## src/rtl/keypad_if.sv

```systemverilog
// Key event bus between the keypad scanner and its consumers
// (stack calculator input logic, display controller).
//
// Signalling: there is no back-pressure. key_valid is a level that stays high
// for as long as a debounced single key is committed, and key_code is only
// meaningful while it is high. key_press and key_release are single-cycle
// strobes that a consumer must take on the cycle they are high. multi_key is
// a level that stays high while two or more keys are committed. fsm_state
// mirrors the commit FSM for observation.
interface keypad_if #(
  parameter int CODE_W = 4
);
  logic [CODE_W-1:0] key_code;
  logic              key_valid;
  logic              key_press;
  logic              key_release;
  logic              multi_key;
  logic [1:0]        fsm_state;

  modport master (
    output key_code,
    output key_valid,
    output key_press,
    output key_release,
    output multi_key,
    output fsm_state
  );

  modport slave (
    input key_code,
    input key_valid,
    input key_press,
    input key_release,
    input multi_key,
    input fsm_state
  );
endinterface

```

## src/rtl/keypad_scanner.sv

```systemverilog
// R x C matrix keypad scanner. Drives one column low at a time, samples the
// synchronised rows at the end of each column period, and builds a per-frame
// result (none / one key / several keys). A result is committed only after it
// has been seen in DEBOUNCE consecutive frames.
module keypad_scanner #(
  parameter int ROWS     = 4,
  parameter int COLS     = 4,
  parameter int SCAN_DIV = 100000,
  parameter int DEBOUNCE = 4,
  parameter int CODE_W   = 4
) (
  input  logic            clk,
  input  logic            rst_n,
  output logic [COLS-1:0] col_n,
  input  logic [ROWS-1:0] row_n,
  keypad_if.master        key_bus
);

  localparam int DIV_W = (SCAN_DIV > 1) ? $clog2(SCAN_DIV) : 1;
  localparam int COL_W = $clog2(COLS);
  localparam int ROW_W = $clog2(ROWS);

  typedef enum logic [1:0] {RES_NONE, RES_KEY, RES_MULTI} res_t;
  typedef enum logic [1:0] {ST_IDLE, ST_HELD, ST_MULTI} state_t;

  logic [ROWS-1:0]   row_s1, row_s2;
  logic [DIV_W-1:0]  div;
  logic [COL_W-1:0]  col_idx;
  logic [1:0]        acc_hits;
  logic [CODE_W-1:0] acc_code;
  res_t              cand_res;
  logic [CODE_W-1:0] cand_code;
  logic [3:0]        cnt;
  state_t            state, state_nx;
  logic [CODE_W-1:0] code_q, code_nx;
  logic              press_q, press_nx, release_q, release_nx;

  logic              sample, frame_end;
  logic [1:0]        col_hits;
  logic [ROW_W-1:0]  col_row;
  logic [CODE_W-1:0] col_code;
  logic [1:0]        base_hits, f_hits;
  logic [CODE_W-1:0] base_code, f_code;
  logic [2:0]        hit_sum;
  res_t              f_res;
  logic [CODE_W-1:0] f_res_code;
  res_t              com_res;
  logic [CODE_W-1:0] com_code;
  logic              do_commit;

  assign sample    = (div == DIV_W'(SCAN_DIV - 1));
  assign frame_end = sample && (col_idx == COL_W'(COLS - 1));
  assign col_n     = ~(COLS'(1) << col_idx);

  // Two-flop synchroniser on the row pins; idle level is all ones.
  always_ff @(posedge clk or negedge rst_n) begin
    if (!rst_n) begin
      row_s1 <= '1;
      row_s2 <= '1;
    end else begin
      row_s1 <= row_n;
      row_s2 <= row_s1;
    end
  end

  // Hits on the current column: count (saturating at 2) and lowest row hit.
  always_comb begin
    col_hits = 2'd0;
    col_row  = '0;
    for (int r = 0; r < ROWS; r++) begin
      if (!row_s2[r] && col_hits != 2'd2) col_hits = col_hits + 2'd1;
    end
    for (int r = ROWS - 1; r >= 0; r--) begin
      if (!row_s2[r]) col_row = ROW_W'(r);
    end
  end

  // Merge this column into the frame accumulator; column 0 starts a new frame.
  always_comb begin
    col_code   = CODE_W'(col_row) * CODE_W'(COLS) + CODE_W'(col_idx);
    base_hits  = (col_idx == '0) ? 2'd0 : acc_hits;
    base_code  = (col_idx == '0) ? '0 : acc_code;
    hit_sum    = {1'b0, base_hits} + {1'b0, col_hits};
    f_hits     = (hit_sum >= 3'd2) ? 2'd2 : hit_sum[1:0];
    f_code     = (base_hits == 2'd0) ? col_code : base_code;
    f_res      = RES_NONE;
    f_res_code = '0;
    case (f_hits)
      2'd0:    f_res = RES_NONE;
      2'd1:    begin f_res = RES_KEY; f_res_code = f_code; end
      default: f_res = RES_MULTI;
    endcase
  end

  // Column divider, column index and per-frame hit accumulator.
  always_ff @(posedge clk or negedge rst_n) begin
    if (!rst_n) begin
      div      <= '0;
      col_idx  <= '0;
      acc_hits <= 2'd0;
      acc_code <= '0;
    end else if (sample) begin
      div      <= '0;
      col_idx  <= (col_idx == COL_W'(COLS - 1)) ? '0 : col_idx + 1'b1;
      acc_hits <= f_hits;
      acc_code <= f_code;
    end else begin
      div <= div + 1'b1;
    end
  end

  // Frame-level debounce: count consecutive identical frame results.
  always_ff @(posedge clk or negedge rst_n) begin
    if (!rst_n) begin
      cand_res  <= RES_NONE;
      cand_code <= '0;
      cnt       <= 4'd0;
    end else if (frame_end) begin
      if (f_res == cand_res && f_res_code == cand_code) begin
        cnt <= (cnt == 4'd15) ? 4'd15 : cnt + 4'd1;
      end else begin
        cand_res  <= f_res;
        cand_code <= f_res_code;
        cnt       <= 4'd1;
      end
    end
  end

  // Committed result as seen by the debounce comparison.
  always_comb begin
    com_res  = RES_NONE;
    com_code = '0;
    case (state)
      ST_HELD:  begin com_res = RES_KEY; com_code = code_q; end
      ST_MULTI: com_res = RES_MULTI;
      default:  com_res = RES_NONE;
    endcase
    do_commit = (cnt >= 4'(DEBOUNCE)) &&
                ((cand_res != com_res) || (cand_code != com_code));
  end

  // Commit FSM state register with code and strobe registers.
  always_ff @(posedge clk or negedge rst_n) begin
    if (!rst_n) begin
      state     <= ST_IDLE;
      code_q    <= '0;
      press_q   <= 1'b0;
      release_q <= 1'b0;
    end else begin
      state     <= state_nx;
      code_q    <= code_nx;
      press_q   <= press_nx;
      release_q <= release_nx;
    end
  end

  // Commit FSM next state; strobes mark entry to and exit from HELD.
  always_comb begin
    state_nx   = state;
    code_nx    = code_q;
    press_nx   = 1'b0;
    release_nx = 1'b0;
    if (do_commit) begin
      release_nx = (state == ST_HELD);
      case (cand_res)
        RES_KEY: begin
          state_nx = ST_HELD;
          code_nx  = cand_code;
          press_nx = 1'b1;
        end
        RES_MULTI: state_nx = ST_MULTI;
        default:   state_nx = ST_IDLE;
      endcase
    end
  end

  assign key_bus.key_code    = code_q;
  assign key_bus.key_valid   = (state == ST_HELD);
  assign key_bus.multi_key   = (state == ST_MULTI);
  assign key_bus.key_press   = press_q;
  assign key_bus.key_release = release_q;
  assign key_bus.fsm_state   = state;

endmodule

```

## src/flat_wrapper.sv

```systemverilog
// flat-port wrapper written by rule: the top's interface ports become plain ports
module keypad_scanner_flat 
#(
  parameter int ROWS     = 4,
  parameter int COLS     = 4,
  parameter int SCAN_DIV = 100000,
  parameter int DEBOUNCE = 4,
  parameter int CODE_W   = 4
)
  (clk, rst_n, col_n, row_n, key_bus_key_code, key_bus_key_valid, key_bus_key_press, key_bus_key_release, key_bus_multi_key, key_bus_fsm_state);
  keypad_if #(.CODE_W(CODE_W)) key_bus_i ();
  input  logic clk;
  input  logic rst_n;
  output logic [COLS-1:0] col_n;
  input  logic [ROWS-1:0] row_n;
  output wire logic [$bits(key_bus_i.key_code)-1:0] key_bus_key_code;
  output wire logic [$bits(key_bus_i.key_valid)-1:0] key_bus_key_valid;
  output wire logic [$bits(key_bus_i.key_press)-1:0] key_bus_key_press;
  output wire logic [$bits(key_bus_i.key_release)-1:0] key_bus_key_release;
  output wire logic [$bits(key_bus_i.multi_key)-1:0] key_bus_multi_key;
  output wire logic [$bits(key_bus_i.fsm_state)-1:0] key_bus_fsm_state;
  assign key_bus_key_code = key_bus_i.key_code;
  assign key_bus_key_valid = key_bus_i.key_valid;
  assign key_bus_key_press = key_bus_i.key_press;
  assign key_bus_key_release = key_bus_i.key_release;
  assign key_bus_multi_key = key_bus_i.multi_key;
  assign key_bus_fsm_state = key_bus_i.fsm_state;
  keypad_scanner #(.ROWS(ROWS), .COLS(COLS), .SCAN_DIV(SCAN_DIV), .DEBOUNCE(DEBOUNCE), .CODE_W(CODE_W)) u_core (.clk(clk), .rst_n(rst_n), .col_n(col_n), .row_n(row_n), .key_bus(key_bus_i));
endmodule
```

## config.mk

```make
export PLATFORM = ihp-sg13g2
export DESIGN_NAME = keypad_scanner_flat
export DESIGN_NICKNAME = d
export VERILOG_FILES = /design/src/rtl/keypad_if.sv /design/src/rtl/keypad_scanner.sv /design/src/flat_wrapper.sv
export SDC_FILE = /design/constraint.sdc
export NUM_CORES = 1
export LEC_CHECK = 0
export BUFFER_PORTS_ARGS = -buffer_cell sg13g2_buf_2
export CAP_MARGIN = 20
export CORE_MARGIN = 18
export CORE_UTILIZATION = 50
export CTS_BUF_LIST = sg13g2_buf_8
export DETAILED_ROUTE_END_ITERATION = 6
export GPL_TIMING_DRIVEN = 0
export HOLD_SLACK_MARGIN = 0.02
export PLACE_DENSITY = 0.74
export SETUP_SLACK_MARGIN = 0.15
export SLEW_MARGIN = 25
export SYNTH_ARGS = -nofsm -noshare
export SYNTH_HDL_FRONTEND = slang
export SYNTH_SLANG_ARGS = --single-unit
```

## constraint.sdc

```tcl
create_clock -name clk -period 3.5 [get_ports clk]
set_input_delay 0 -clock clk [delete_from_list [all_inputs] [get_ports clk]]
set_output_delay 0 -clock clk [all_outputs]
set_load 0.1 [all_outputs]
```

==> results.txt, run 1 <==
The max-fanout violation count is 0. The global placer's final weighted congestion came out at 0.472. The core footprint came out at 9120 µm².

The critical path starts at u_core.col_idx[0]$_DFFE_PN0P_. The worst hold path belongs to the class reg2reg. The worst clock skew came out at 0.00356 ns.

The largest delay contributor family on the critical path is simple AND/OR/NAND/NOR gates. Counting instances in the post-synthesis netlist gives the leading cell types as sg13g2_dfrbpq_1, sg13g2_nand2_1, sg13g2_nor2_1. After detailed routing, the average wire length per cell comes to 21.0 µm. The number of vias per cell after detailed routing came out at 5.99.

The via count of the first global-routing pass came out at 1,998. The final layout contains routed wiring with a total length of 6.77 mm. The all-layer global routing usage is 5.64%.

The cell depth of the worst setup path came out at 8. Across all register-to-register paths, the minimum setup slack is 1.85 ns. The Metal3 layer wire length in the routed design is 3.11 mm. By area the synthesized netlist is led by sg13g2_dfrbpq_1, sg13g2_mux2_1, sg13g2_nand2_1.

Averaged over all synthesized cells, the footprint is 17.3 µm². The part of the power in combinational logic came out at 2.5%. The proportion of total power due to net switching is 13.6%. Among all stages on the critical path, the largest delay is contributed by sg13g2_a221oi_1. The power share of the sequential group came out at 68.7%. The cell area after layout came out at 5270 µm². The sort of element at the end of the critical path is a flip-flop. The initial utilization of the core area, before any placement, comes to 51.5%. The biggest area contributor in the post-synthesis netlist is sg13g2_dfrbpq_1. The H-tree generated during clock tree synthesis spans 3 levels. The total internal power is 0.000990 W. Setup repair after global routing left no endpoint under its margin. The required time reported for the critical path endpoint is 3.56 ns. Among all flip-flop cells after synthesis, the most frequent one is sg13g2_dfrbpq_1. For this run, the post-layout net count is 325. The number of CTS-inserted buffers is 9.

Data on the critical path arrives at its endpoint at 1.70 ns. Detailed placement finished with a half-perimeter wire length of 5.11 mm. The TritonCTS clock tree is built. The total setup violations reported at the end of the flow came out at 0. Once the clock tree was built, the resizer swapped 0 gates to a different size. The buffer and inverter count on the worst path came out at 1.

The total power density per cell area is 218 nW/µm². The count of vias placed by the detailed router came out at 1,930. Synthesis inferred 51 register bits. The analysis attributes to net switching a power of 0.000156 W. The number of antenna violations at the first check in global routing is 0. The area enclosed by the die boundary came out at 17,700 µm². Counting stages on the worst path, the most repeated cell is sg13g2_nand4_1. The global-route congestion overflow total is 0. The worst register-to-register path begins at u_core.col_idx[0]$_DFFE_PN0P_. The number of remaining DRC errors is 0. The clock tree buffer depth came out at 2. The run finished with clean final reports. The layout has 490 filler cells.

The Metal4 routed wirelength is 57 µm. The number of detailed-route iterations in the first pass came out at 3. The fraction of synthesized cell area taken by the top area cell type is 53.2%. The post-synthesis instance area came out at 4700 µm². The critical path in this run is classified as reg2reg. The number of buffers inserted to repair setup after CTS came out at 0. The number of unique standard cell types used by synthesis is 30. The die width is 133 µm. Derived from the worst setup path, the maximum achievable clock frequency is 608 MHz.

The final critical-path required period is 1.65 ns. The delay of the slowest cell on the worst path came out at 0.27 ns. The gate count of the mapped netlist is 272.

The count of nets left with antenna violations once routing finished came out at 0. The transition time at the pin with the least slew margin is 0.282 ns. Walking the worst path, the cells encountered are or2_2, buf_2, nand4_1, and4_2, or4_1, a221oi_1, nand4_1, nor2b_1. The largest fanout on the critical path is 8. The number of well taps came out at 0. Summed over all failing endpoints, the final setup total negative slack is 0 ns. Clock-pin slew was measured on the worst setup and hold paths at 0.03 ns.

The largest net degree at the start of global routing is 9. Once placement finished, the instance area stood at 4960 µm². The worst-case reg-to-reg path depth is 8. Of the available clock period, the critical path in the final layout requires 47.0%. The total count of hold-check failures in the final report came out at 0. The row count came out at 25. The count of buffers added on input and output ports is 19.

The clock latency on the worst-skew pair came out at 0.17 ns. The antenna diode count came out at 0. The violation count after the first detailed-route iteration came out at 114. After detailed routing, the wire length on Metal2 is 3.60 mm. The count of placed standard cells including taps is 304. Counting every sink on the clock net gives 51.

In the post-synthesis netlist, the cell with the most instances is sg13g2_dfrbpq_1. The root buffer cell chosen for the clock tree is sg13g2_buf_8. Pin placement for this block handled 20 I/O pins. In this run the critical register-to-register path is captured at u_core.cnt[0]$_DFFE_PN0P_. The yosys synthesis warning count is 1. Of the cells placed in the final design, the portion with a size suffix greater than 1 is 10.6%.

The layout-stage area growth over the synthesis result is 12.2%. The final instance count without filler cells is 322. The height of the die is 133 µm.

The remaining max-slew budget at the tightest pin came out at 88.7%. The global-route wire length before repair is 11.3 mm. In this run the worst setup path terminates at u_core.cnt[0]$_DFFE_PN0P_.

The static power due to leakage came out at 266 nW. The number of nets in the synthesized netlist is 278. The max-capacitance violation count is 0. In this run, the clock network consumes 28.8% of the power.

The count of final max-slew check failures is 0. The maximum vdd ir drop is 2.42 mV. The sequential fraction of the synthesis area is 53.2%. The kind of start point of the critical path is a flip-flop.
==> layout by cell type (no fill, tap or decap), types with 3 or more instances in the layout <==
master / n
sg13g2_buf_8: 9
sg13g2_xnor2_1: 11
sg13g2_and2_1: 8
sg13g2_o21ai_1: 18
sg13g2_a21oi_1: 9
sg13g2_and4_1: 4
sg13g2_nand2_1: 26
sg13g2_nand4_1: 6
sg13g2_buf_1: 19
sg13g2_a221oi_1: 4
sg13g2_nand3_1: 16
sg13g2_or2_1: 3
sg13g2_xor2_1: 8
sg13g2_a22oi_1: 6
sg13g2_nor3_1: 6
sg13g2_a21o_1: 3
sg13g2_dlygate4sd3_1: 4
sg13g2_mux2_1: 16
sg13g2_nor2_1: 25
sg13g2_inv_1: 24
sg13g2_nor2b_1: 10
sg13g2_buf_2: 22
sg13g2_dfrbpq_1: 51
sg13g2_nand2b_1: 4
==> repair_timing <==
| item | CTS | global route |
|---|---|---|
| hold buffers | 4 | 0 |
| endpoints found under the setup margin | 0 | 0 |
| endpoints found under the hold margin | 4 | 0 |
==> cells by family (layout without fill, tap and decap cells) <==
logic type | after synthesis | after routing | synth area share, %
simple gates | 117 | 117 | 22.1
flops | 51 | 51 | 53.2
compound gates | 41 | 41 | 8.96
buf+inv | 28 | 78 | 3.71
xor+xnor | 19 | 19 | 5.87
mux | 16 | 16 | 6.18
==> worst reg2reg max path: cells and delay by family (launching register included) <==
family | cells | stage delay, ns
simple gates | 6 | 0.90
compound gates | 1 | 0.27
flops | 1 | 0.25
buf+inv | 1 | 0.11
==> cell type report <==
| class | instances | area (µm²) | area share [%] |
|---|---|---|---|
| clock buffer | 9 | 212 | 4.03 |
| multi-input combinational | 193 | 2020 | 38.4 |
| buffer | 9 | 70.8 | 1.34 |
| inverter | 19 | 103 | 1.96 |
| sequential | 51 | 2500 | 47.4 |
| timing repair buffer | 36 | 332 | 6.30 |
| clock inverter | 5 | 27.2 | 0.517 |
==> how the worst min path moves through the flow <==
stage / start / endpoint / slack [ns] / cells past startpoint
CTS: u_core.row_s1[0]$_DFF_PN1_ / u_core.row_s2[0]$_DFF_PN1_ / 0.19 / 0
global placement: row_n[0] / u_core.row_s1[0]$_DFF_PN1_ / 0.11 / 2
detailed placement: row_n[3] / u_core.row_s1[3]$_DFF_PN1_ / 0.11 / 2
finish: u_core.row_s1[0]$_DFF_PN1_ / u_core.row_s2[0]$_DFF_PN1_ / 0.19 / 0
floorplan: row_n[0] / u_core.row_s1[0]$_DFF_PN1_ / 0.05 / 1
global route: u_core.row_s1[0]$_DFF_PN1_ / u_core.row_s2[0]$_DFF_PN1_ / 0.19 / 0
==> per-stage QoR <==
step,hold slack [ns],setup slack [ns],utilization [%],power [W]
floorplan,0.0508,1.27,-,0.000806
global placement,0.108,1.86,53.4,0.000817
detailed placement,0.108,1.86,54.4,0.000821
global route,0.194,1.69,57.8,0.00118
CTS,0.190,1.85,57.8,0.00116
finish,0.189,1.85,57.8,0.00115
==> registers in the layout (all words and copies together) (netlist names) <==
| register | cells |
|---|---|
| u_core.div | 17 |
| u_core.key_bus.key_code | 4 |
| u_core.key_bus.fsm_state | 2 |
| u_core.row_s1 | 4 |
| u_core.row_s2 | 4 |
| u_core.cand_res | 2 |
| u_core.acc_code | 4 |
| u_core.key_bus.key_press | 1 |
| u_core.cand_code | 4 |
| u_core.cnt | 4 |
| u_core.col_idx | 2 |
| u_core.acc_hits | 2 |
| u_core.key_bus.key_release | 1 |
==> power groups by stage <==
stage          registers (W)   logic, W  clock network [W]
6_report            0.000787  0.0000287           0.000330
5_1_grt             0.000787  0.0000324           0.000363
4_1_cts             0.000787  0.0000291           0.000340
3_5_place_dp        0.000794  0.0000262                  0
3_3_place_gp        0.000794  0.0000229                  0
2_1_floorplan       0.000794  0.0000118                  0
==> routing by layer <==
metal	track usage, %	part of all wire, %
Metal5	0	0
Metal4	0	0.84
Metal3	9.47	46
Metal2	13.5	53
(Power assumes the default switching activity.)
==> run 2, diff against run 1 <==
--- a/config.mk
+++ b/config.mk
@@ -13,7 +13,7 @@
 export DETAILED_ROUTE_END_ITERATION = 6
 export GPL_TIMING_DRIVEN = 0
 export HOLD_SLACK_MARGIN = 0.02
-export PLACE_DENSITY = 0.74
+export PLACE_DENSITY = 0.77
 export SETUP_SLACK_MARGIN = 0.15
 export SLEW_MARGIN = 25
 export SYNTH_ARGS = -nofsm -noshare
==> constraint.sdc (replaced) <==
create_clock -name clk -period 1.4 [get_ports clk]
set_input_delay 0 -clock clk [delete_from_list [all_inputs] [get_ports clk]]
set_output_delay 0 -clock clk [all_outputs]
set_load 0.1 [all_outputs]
==> results.txt, run 2 (synthesized netlist as in run 1, its figures left out) <==
The filler cells instantiated in the layout total 410. The number of nets in the final layout is 368. After the first detailed-routing iteration, the DRC count stood at 183. The number of remaining DRC errors is 0. The number of detailed-route iterations in the first pass is 4. Global routing used 6.36% of the available tracks. The mean routed wirelength per cell came out at 22.7 µm. The flow inserted 0 tap cells. The total count of hold-check failures in the final report came out at 0. The worst-case reg-to-reg path depth came out at 9. The worst register-to-register path begins at u_core.acc_hits[0]$_DFFE_PN0P_.

Setup repair after global routing could not meet its margin everywhere. The largest fanout on the critical path is 7. The data arrival time of the worst path came out at 1.52 ns.

The checks that failed: setup timing. The required time reported for the critical path endpoint is 1.46 ns. The total power density per cell area is 478 nW/µm².

The sum of net half-perimeters after detailed placement came out at 5.24 mm. Across all layers, the routed design uses 2,208 vias. The run finished, with violations left. The maximum clock rate came out at 682 MHz. Once routing completed, OpenROAD measured the worst setup slack at -0.0669 ns.

The max-capacitance violation count came out at 0. The initial core utilization is 51.5%. The largest net degree at the start of global routing is 9. Relative to the synthesized area, the layout overhead comes to 29.5%. At the pin with the least slew margin, the transition time is 0.222 ns.

The final critical-path required period is 1.47 ns. The area enclosed by the die boundary came out at 17,700 µm². The clock tree buffer depth is 2. TritonCTS built the clock tree. The die is 133 µm wide. During I/O placement, the number of pins put on the boundary was 20. The number of antenna violations at the first check in global routing was 0. The library cell used most frequently in the layout, excluding fill and tap cells, is sg13g2_buf_1. The worst setup path is captured at a flip-flop. The total setup violations reported at the end of the flow is 9.

The routed design has 8.33 mm of wire. The layout cell share with drive strength beyond 1 is 26.4%. The remaining max-slew budget at the tightest pin came out at 91.1%.

The global placer's final weighted congestion is 0.468. 0 antenna diodes ended up in the layout. Between clock sinks in the finished design, the worst skew comes to 0.00333 ns. The static power due to leakage came out at 240 nW. The flip-flop count of the largest register, all copies and words added is 17. The worst setup path is launched from a flip-flop.

The count of final max-slew check failures is 0. The cell area after layout came out at 6080 µm². The area taken by multi-input logic gates is 2120 µm². The instance count along the most critical hold path came out at 0. The global-route wire length before repair came out at 12.7 mm. In the layout the commonest cells are sg13g2_buf_1, sg13g2_dfrbpq_1, sg13g2_buf_2, sg13g2_inv_1, sg13g2_nand2_1.

From bottom edge to top edge, the die measures 133 µm. The residual antenna-violating net count after detailed routing is 0. The count of placed standard cells including taps came out at 303. Clock latency on the worst-skew pair, taken at its later pin, is 0.18 ns. The initialized floorplan defines 25 standard-cell rows. Power comes to 0.00290 W. The core footprint came out at 9120 µm².

In this run the most critical hold path is launched from u_core.row_s1[3]$_DFF_PN1_. The depth of the CTS H-tree came out at 3. The number of CTS-inserted buffers is 9. In this run the worst hold path is classified as reg2reg. The global-route congestion overflow total came out at 0. The via count of the first global-routing pass is 2,108.

The number of vias per cell after detailed routing came out at 6.02. The sequential cells in the finished layout cover a total of 2530 µm². In the finished design, the share of the clock period the worst path needs comes to 105%. The final standard cell utilization of the core is 66.7%. The worst setup path category is reg2reg. CTS saw 51 sinks. The placed cell area came out at 5030 µm². The count of buffers added on input and output ports is 19. The start point of the critical path is u_core.acc_hits[0]$_DFFE_PN0P_. The final instance count without filler cells is 367. Across the VDD grid, the largest voltage drop is 5.01 mV. After clock tree synthesis, the clock-pin slew on the worst setup and hold paths is 0.03 ns. The setup total negative slack came out at -0.477 ns.

The root buffer selected by CTS is sg13g2_buf_8. The max-fanout violation count came out at 0. Ranked by flip-flop count, first place goes to u_core.div.
run 2: cell count changes in the layout (fill, tap and decap cells not counted), sizes merged:
cell / previous run / this run
buf: 50 / 93
inv: 24 / 26
run 2: what timing repair did:
item                                    in CTS  in global routing
endpoints found under the hold margin        4                  0
endpoints found under the setup margin      29                 30
resized for setup                           31                 36
gates cloned                                 0                  0
pin swaps                                   19                 18
setup buffers                               21                 23
hold buffers                                 4                  0
run 2: stage by stage:
stage | hold WS [ns] | setup WS (ns)
floorplan | 0.0508 | -0.279
global placement | 0.108 | -0.160
detailed placement | 0.108 | -0.220
CTS | 0.194 | -0.0325
global route | 0.197 | -0.131
finish | 0.193 | -0.0669
run 2: layout make-up:
| cell class | count | area share [%] |
|---|---|---|
| Clock inverter | 7 | 0.627 |
| Multi-Input combinational cell | 193 | 34.9 |
| Inverter | 19 | 1.76 |
| Timing Repair Buffer | 79 | 14.1 |
| Sequential cell | 51 | 41.6 |
| Clock buffer | 9 | 3.49 |
| Buffer | 9 | 3.46 |
run 2: metal layers:
| metal | share of wire (%) | vias to the layer above | global-route usage (%) | wire length [µm] |
|---|---|---|---|---|
| Metal1 | - | 1157 | - | - |
| Metal2 | 55 | 983 | 17.2 | 4560 |
| Metal3 | 39 | 66 | 9.17 | 3280 |
| Metal4 | 5.5 | 2 | 0.161 | 457 |
| Metal5 | 0.34 | - | 0 | 28 |
run 2: worst paths after layout:
| kind | slack [ns] | end |
|---|---|---|
| max | -0.07 | u_core.cand_code[0]$_DFFE_PN0P_ |
| min | 0.19 | u_core.row_s2[3]$_DFF_PN1_ |
| max reg2reg | -0.07 | u_core.cand_code[0]$_DFFE_PN0P_ |
| min reg2reg | 0.19 | u_core.row_s2[3]$_DFF_PN1_ |
| max in group asynchronous | 0.73 | u_core.acc_code[1]$_DFFE_PN0P_ |
| min in group asynchronous | 0.31 | u_core.row_s2[0]$_DFF_PN1_ |
run 2: power by group:
| part | internal, W | total [W] | switching, W |
|---|---|---|---|
| logic | 0.0000344 | 0.0000809 | 0.0000464 |
| registers | 0.00197 | 0.00197 | 0.00000666 |
| clock network | 0.000488 | 0.000849 | 0.000361 |
| total | 0.00249 | 0.00290 | 0.000414 |
run 2: critical path: stages (launching register included):
cell,delay [ns]
sg13g2_dfrbpq_2,0.21
sg13g2_o21ai_1,0.07
sg13g2_buf_2,0.10
sg13g2_buf_2,0.09
sg13g2_o21ai_1,0.10
sg13g2_a21o_1,0.16
sg13g2_xor2_1,0.15
sg13g2_a21oi_1,0.07
sg13g2_a21oi_2,0.20
sg13g2_mux2_1,0.21
==> run 3, diff against run 2 <==
--- a/config.mk
+++ b/config.mk
@@ -13,7 +13,7 @@
 export DETAILED_ROUTE_END_ITERATION = 6
 export GPL_TIMING_DRIVEN = 0
 export HOLD_SLACK_MARGIN = 0.02
-export PLACE_DENSITY = 0.77
+export PLACE_DENSITY = 0.74
 export SETUP_SLACK_MARGIN = 0.15
 export SLEW_MARGIN = 25
 export SYNTH_ARGS = -nofsm -noshare
==> constraint.sdc (replaced) <==
create_clock -name clk -period 1.7 [get_ports clk]
set_input_delay 0 -clock clk [delete_from_list [all_inputs] [get_ports clk]]
set_output_delay 0 -clock clk [all_outputs]
set_load 0.02 [all_outputs]
==> results.txt, run 3 (synthesized netlist as in run 1, its figures left out) <==
The run finished with clean final reports. The via count of the first global-routing pass came out at 2,002. The number of antenna violations at the first check in global routing was 0.

The period utilization is 87.5%. The clock tree buffer depth is 2. The core footprint is 9120 µm². The layout cell share with drive strength beyond 1 came out at 13.9%. After clock tree synthesis, the clock-pin slew on the worst setup and hold paths is 0.03 ns.

The max-fanout violation count came out at 0. The violation count after the first detailed-route iteration came out at 119. For the worst-skew pair, the clock arrives at the later sink with an insertion delay of 0.17 ns. Clock tree synthesis selected as its root buffer the cell sg13g2_buf_8.

Once placement completed, the tool counted placed cells totaling 304. The total count of hold-check failures in the final report came out at 0. For this configuration, the core starts out at a cell density of 51.5%. The final instance count without filler cells is 337.

The worst clock skew came out at 0.00368 ns. The all-layer global routing usage is 5.64%. The max-capacitance violation count came out at 0. The count of vias placed by the detailed router came out at 1,979. For this run the aggregate overflow at the end of global routing stands at 0. The tree built by TritonCTS fans out to 51 sinks. The delay of the slowest cell on the worst path is 0.21 ns. TritonCTS built the clock tree. The total power density per cell area is 436 nW/µm².

The height of the die is 133 µm. The count of final max-slew check failures was 0. The largest fanout on the critical path came out at 5.

The kind of start point of the critical path is a flip-flop. STA classifies the critical path endpoint as a flip-flop. The congestion estimate from routability-driven global placement came to 0.472. The antenna diode count is 0. The critical path starts at u_core.col_idx[1]$_DFFE_PN0P_. The number of vias per cell after detailed routing came out at 5.87. The start of the worst register-to-register path is u_core.col_idx[1]$_DFFE_PN0P_. The largest net degree at the start of global routing came out at 9. The register with the most flip-flops is u_core.div. The final standard cell utilization of the core is 59.5%.

The flip-flop count of the largest register, all copies and words added came out at 17. The total of buffers placed on input and output ports is 19. The number of remaining DRC errors came out at 0. After detailed routing, the average wire length per cell comes to 20.5 µm.

Broken down by cell family, the worst path's largest delay share belongs to simple AND/OR/NAND/NOR gates. The cell area after layout is 5430 µm². The setup total negative slack is 0 ns.

The H-tree was split into 3 levels. Setup repair after global routing could not meet its margin everywhere. In this run the remaining antenna-violating nets after routing total 0.

By startpoint and endpoint, the worst setup path is classified as reg2reg. In this run the most critical hold path is launched from u_core.row_s1[0]$_DFF_PN1_. The maximum vdd ir drop came out at 3.91 mV. From left edge to right edge, the die measures 133 µm. The placed cell area is 4960 µm². In the layout the commonest cells are sg13g2_dfrbpq_1, sg13g2_buf_1, sg13g2_nand2_1, sg13g2_buf_2. The tightest min-delay check is of the reg2reg type. The worst pin sits at a relative slew slack of 90.6%.

The initialized floorplan defines 25 standard-cell rows. Walking the worst path, the cells encountered are o21ai_1, buf_2, nand3_1, and4_2, or4_1, a221oi_1, buf_2, nand4_1, nor2b_1. The critical-path cell with the highest stage delay is sg13g2_or4_1.

The global-route wire length before repair is 11.3 mm. The top-level port count is 20. The most common library cell in the layout ignoring fill and taps is sg13g2_dfrbpq_1. The final routed wirelength across all metal layers came out at 6.90 mm. Together, buffers and inverters on the worst path number 2. The maximum clock rate came out at 672 MHz. After legalization and detailed placement, the total HPWL measured 5.11 mm.

Counting stages on the worst path, the most repeated cell is sg13g2_buf_2. The number of CTS-inserted buffers is 9. At the pin with the least slew margin, the transition time is 0.235 ns. The layout-stage area growth over the synthesis result came out at 15.6%. Summed over all cells, the static leakage comes to 258 nW. The net count of the finished layout is 340. The design received a total of 0 well taps at floorplan. For the finished layout, the period the worst path requires is 1.49 ns. The required time reported for the critical path endpoint is 1.76 ns.

The area enclosed by the die boundary came out at 17,700 µm². The data arrival time of the worst path is 1.55 ns. The number of detailed-route iterations in the first pass is 4. Setup violations remaining at the end of the flow were counted as 0.
-- run 3: cell types whose count changed in the layout (fill, tap and decap cells not counted), sizes merged --
cell / change
inv: -2
buf: -28
-- run 3: cell type report --
class | count | area [µm²]
buffer | 9 | 79.8
clock buffer | 9 | 212
clock inverter | 5 | 27.2
fill | 481 | 3690
inverter | 19 | 103
multi-input combinational | 193 | 2050
sequential | 51 | 2500
timing repair buffer | 51 | 452
-- run 3: path summary, 6_finish.rpt --
path | cells after the start | slack [ns] | end
worst max-delay path | 9 | 0.21 | u_core.cnt[0]$_DFFE_PN0P_
worst min-delay path | 0 | 0.19 | u_core.row_s2[0]$_DFF_PN1_
worst max register to register | 9 | 0.21 | u_core.cnt[0]$_DFFE_PN0P_
worst min register to register | 0 | 0.19 | u_core.row_s2[0]$_DFF_PN1_
max in group asynchronous | 3 | 1.27 | u_core.div[3]$_DFF_PN0_
min in group asynchronous | 3 | 0.29 | u_core.div[14]$_DFF_PN0_
-- run 3: timing repair --
action | CTS | global route
resized for setup | 2 | 11
endpoints found under the hold margin | 4 | 0
hold buffers | 4 | 0
setup buffers | 1 | 14
endpoints found under the setup margin | 4 | 16
pin swaps | 1 | 8
-- run 3: stage by stage --
stage | hold WS, ns | worst slack [ns] | power (W)
5_1_grt | 0.194 | 0.132 | 0.00244
4_1_cts | 0.190 | 0.138 | 0.00238
2_1_floorplan | 0.0508 | 0.228 | 0.00166
6_report | 0.189 | 0.212 | 0.00237
3_5_place_dp | 0.108 | 0.0586 | 0.00169
3_3_place_gp | 0.108 | 0.0551 | 0.00168
-- run 3: where the power goes --
group          total [W]  internal (W)  switching, W
logic          0.0000632     0.0000264     0.0000367
registers        0.00162       0.00162    0.00000529
clock network   0.000680      0.000398      0.000282
-- run 3: layer usage --
metal	global-route usage, %	share of wire, %	wire [µm]
Metal5	0	0.29	20
Metal4	0	1.5	102
Metal3	9.47	45	3100
Metal2	13.5	53	3670
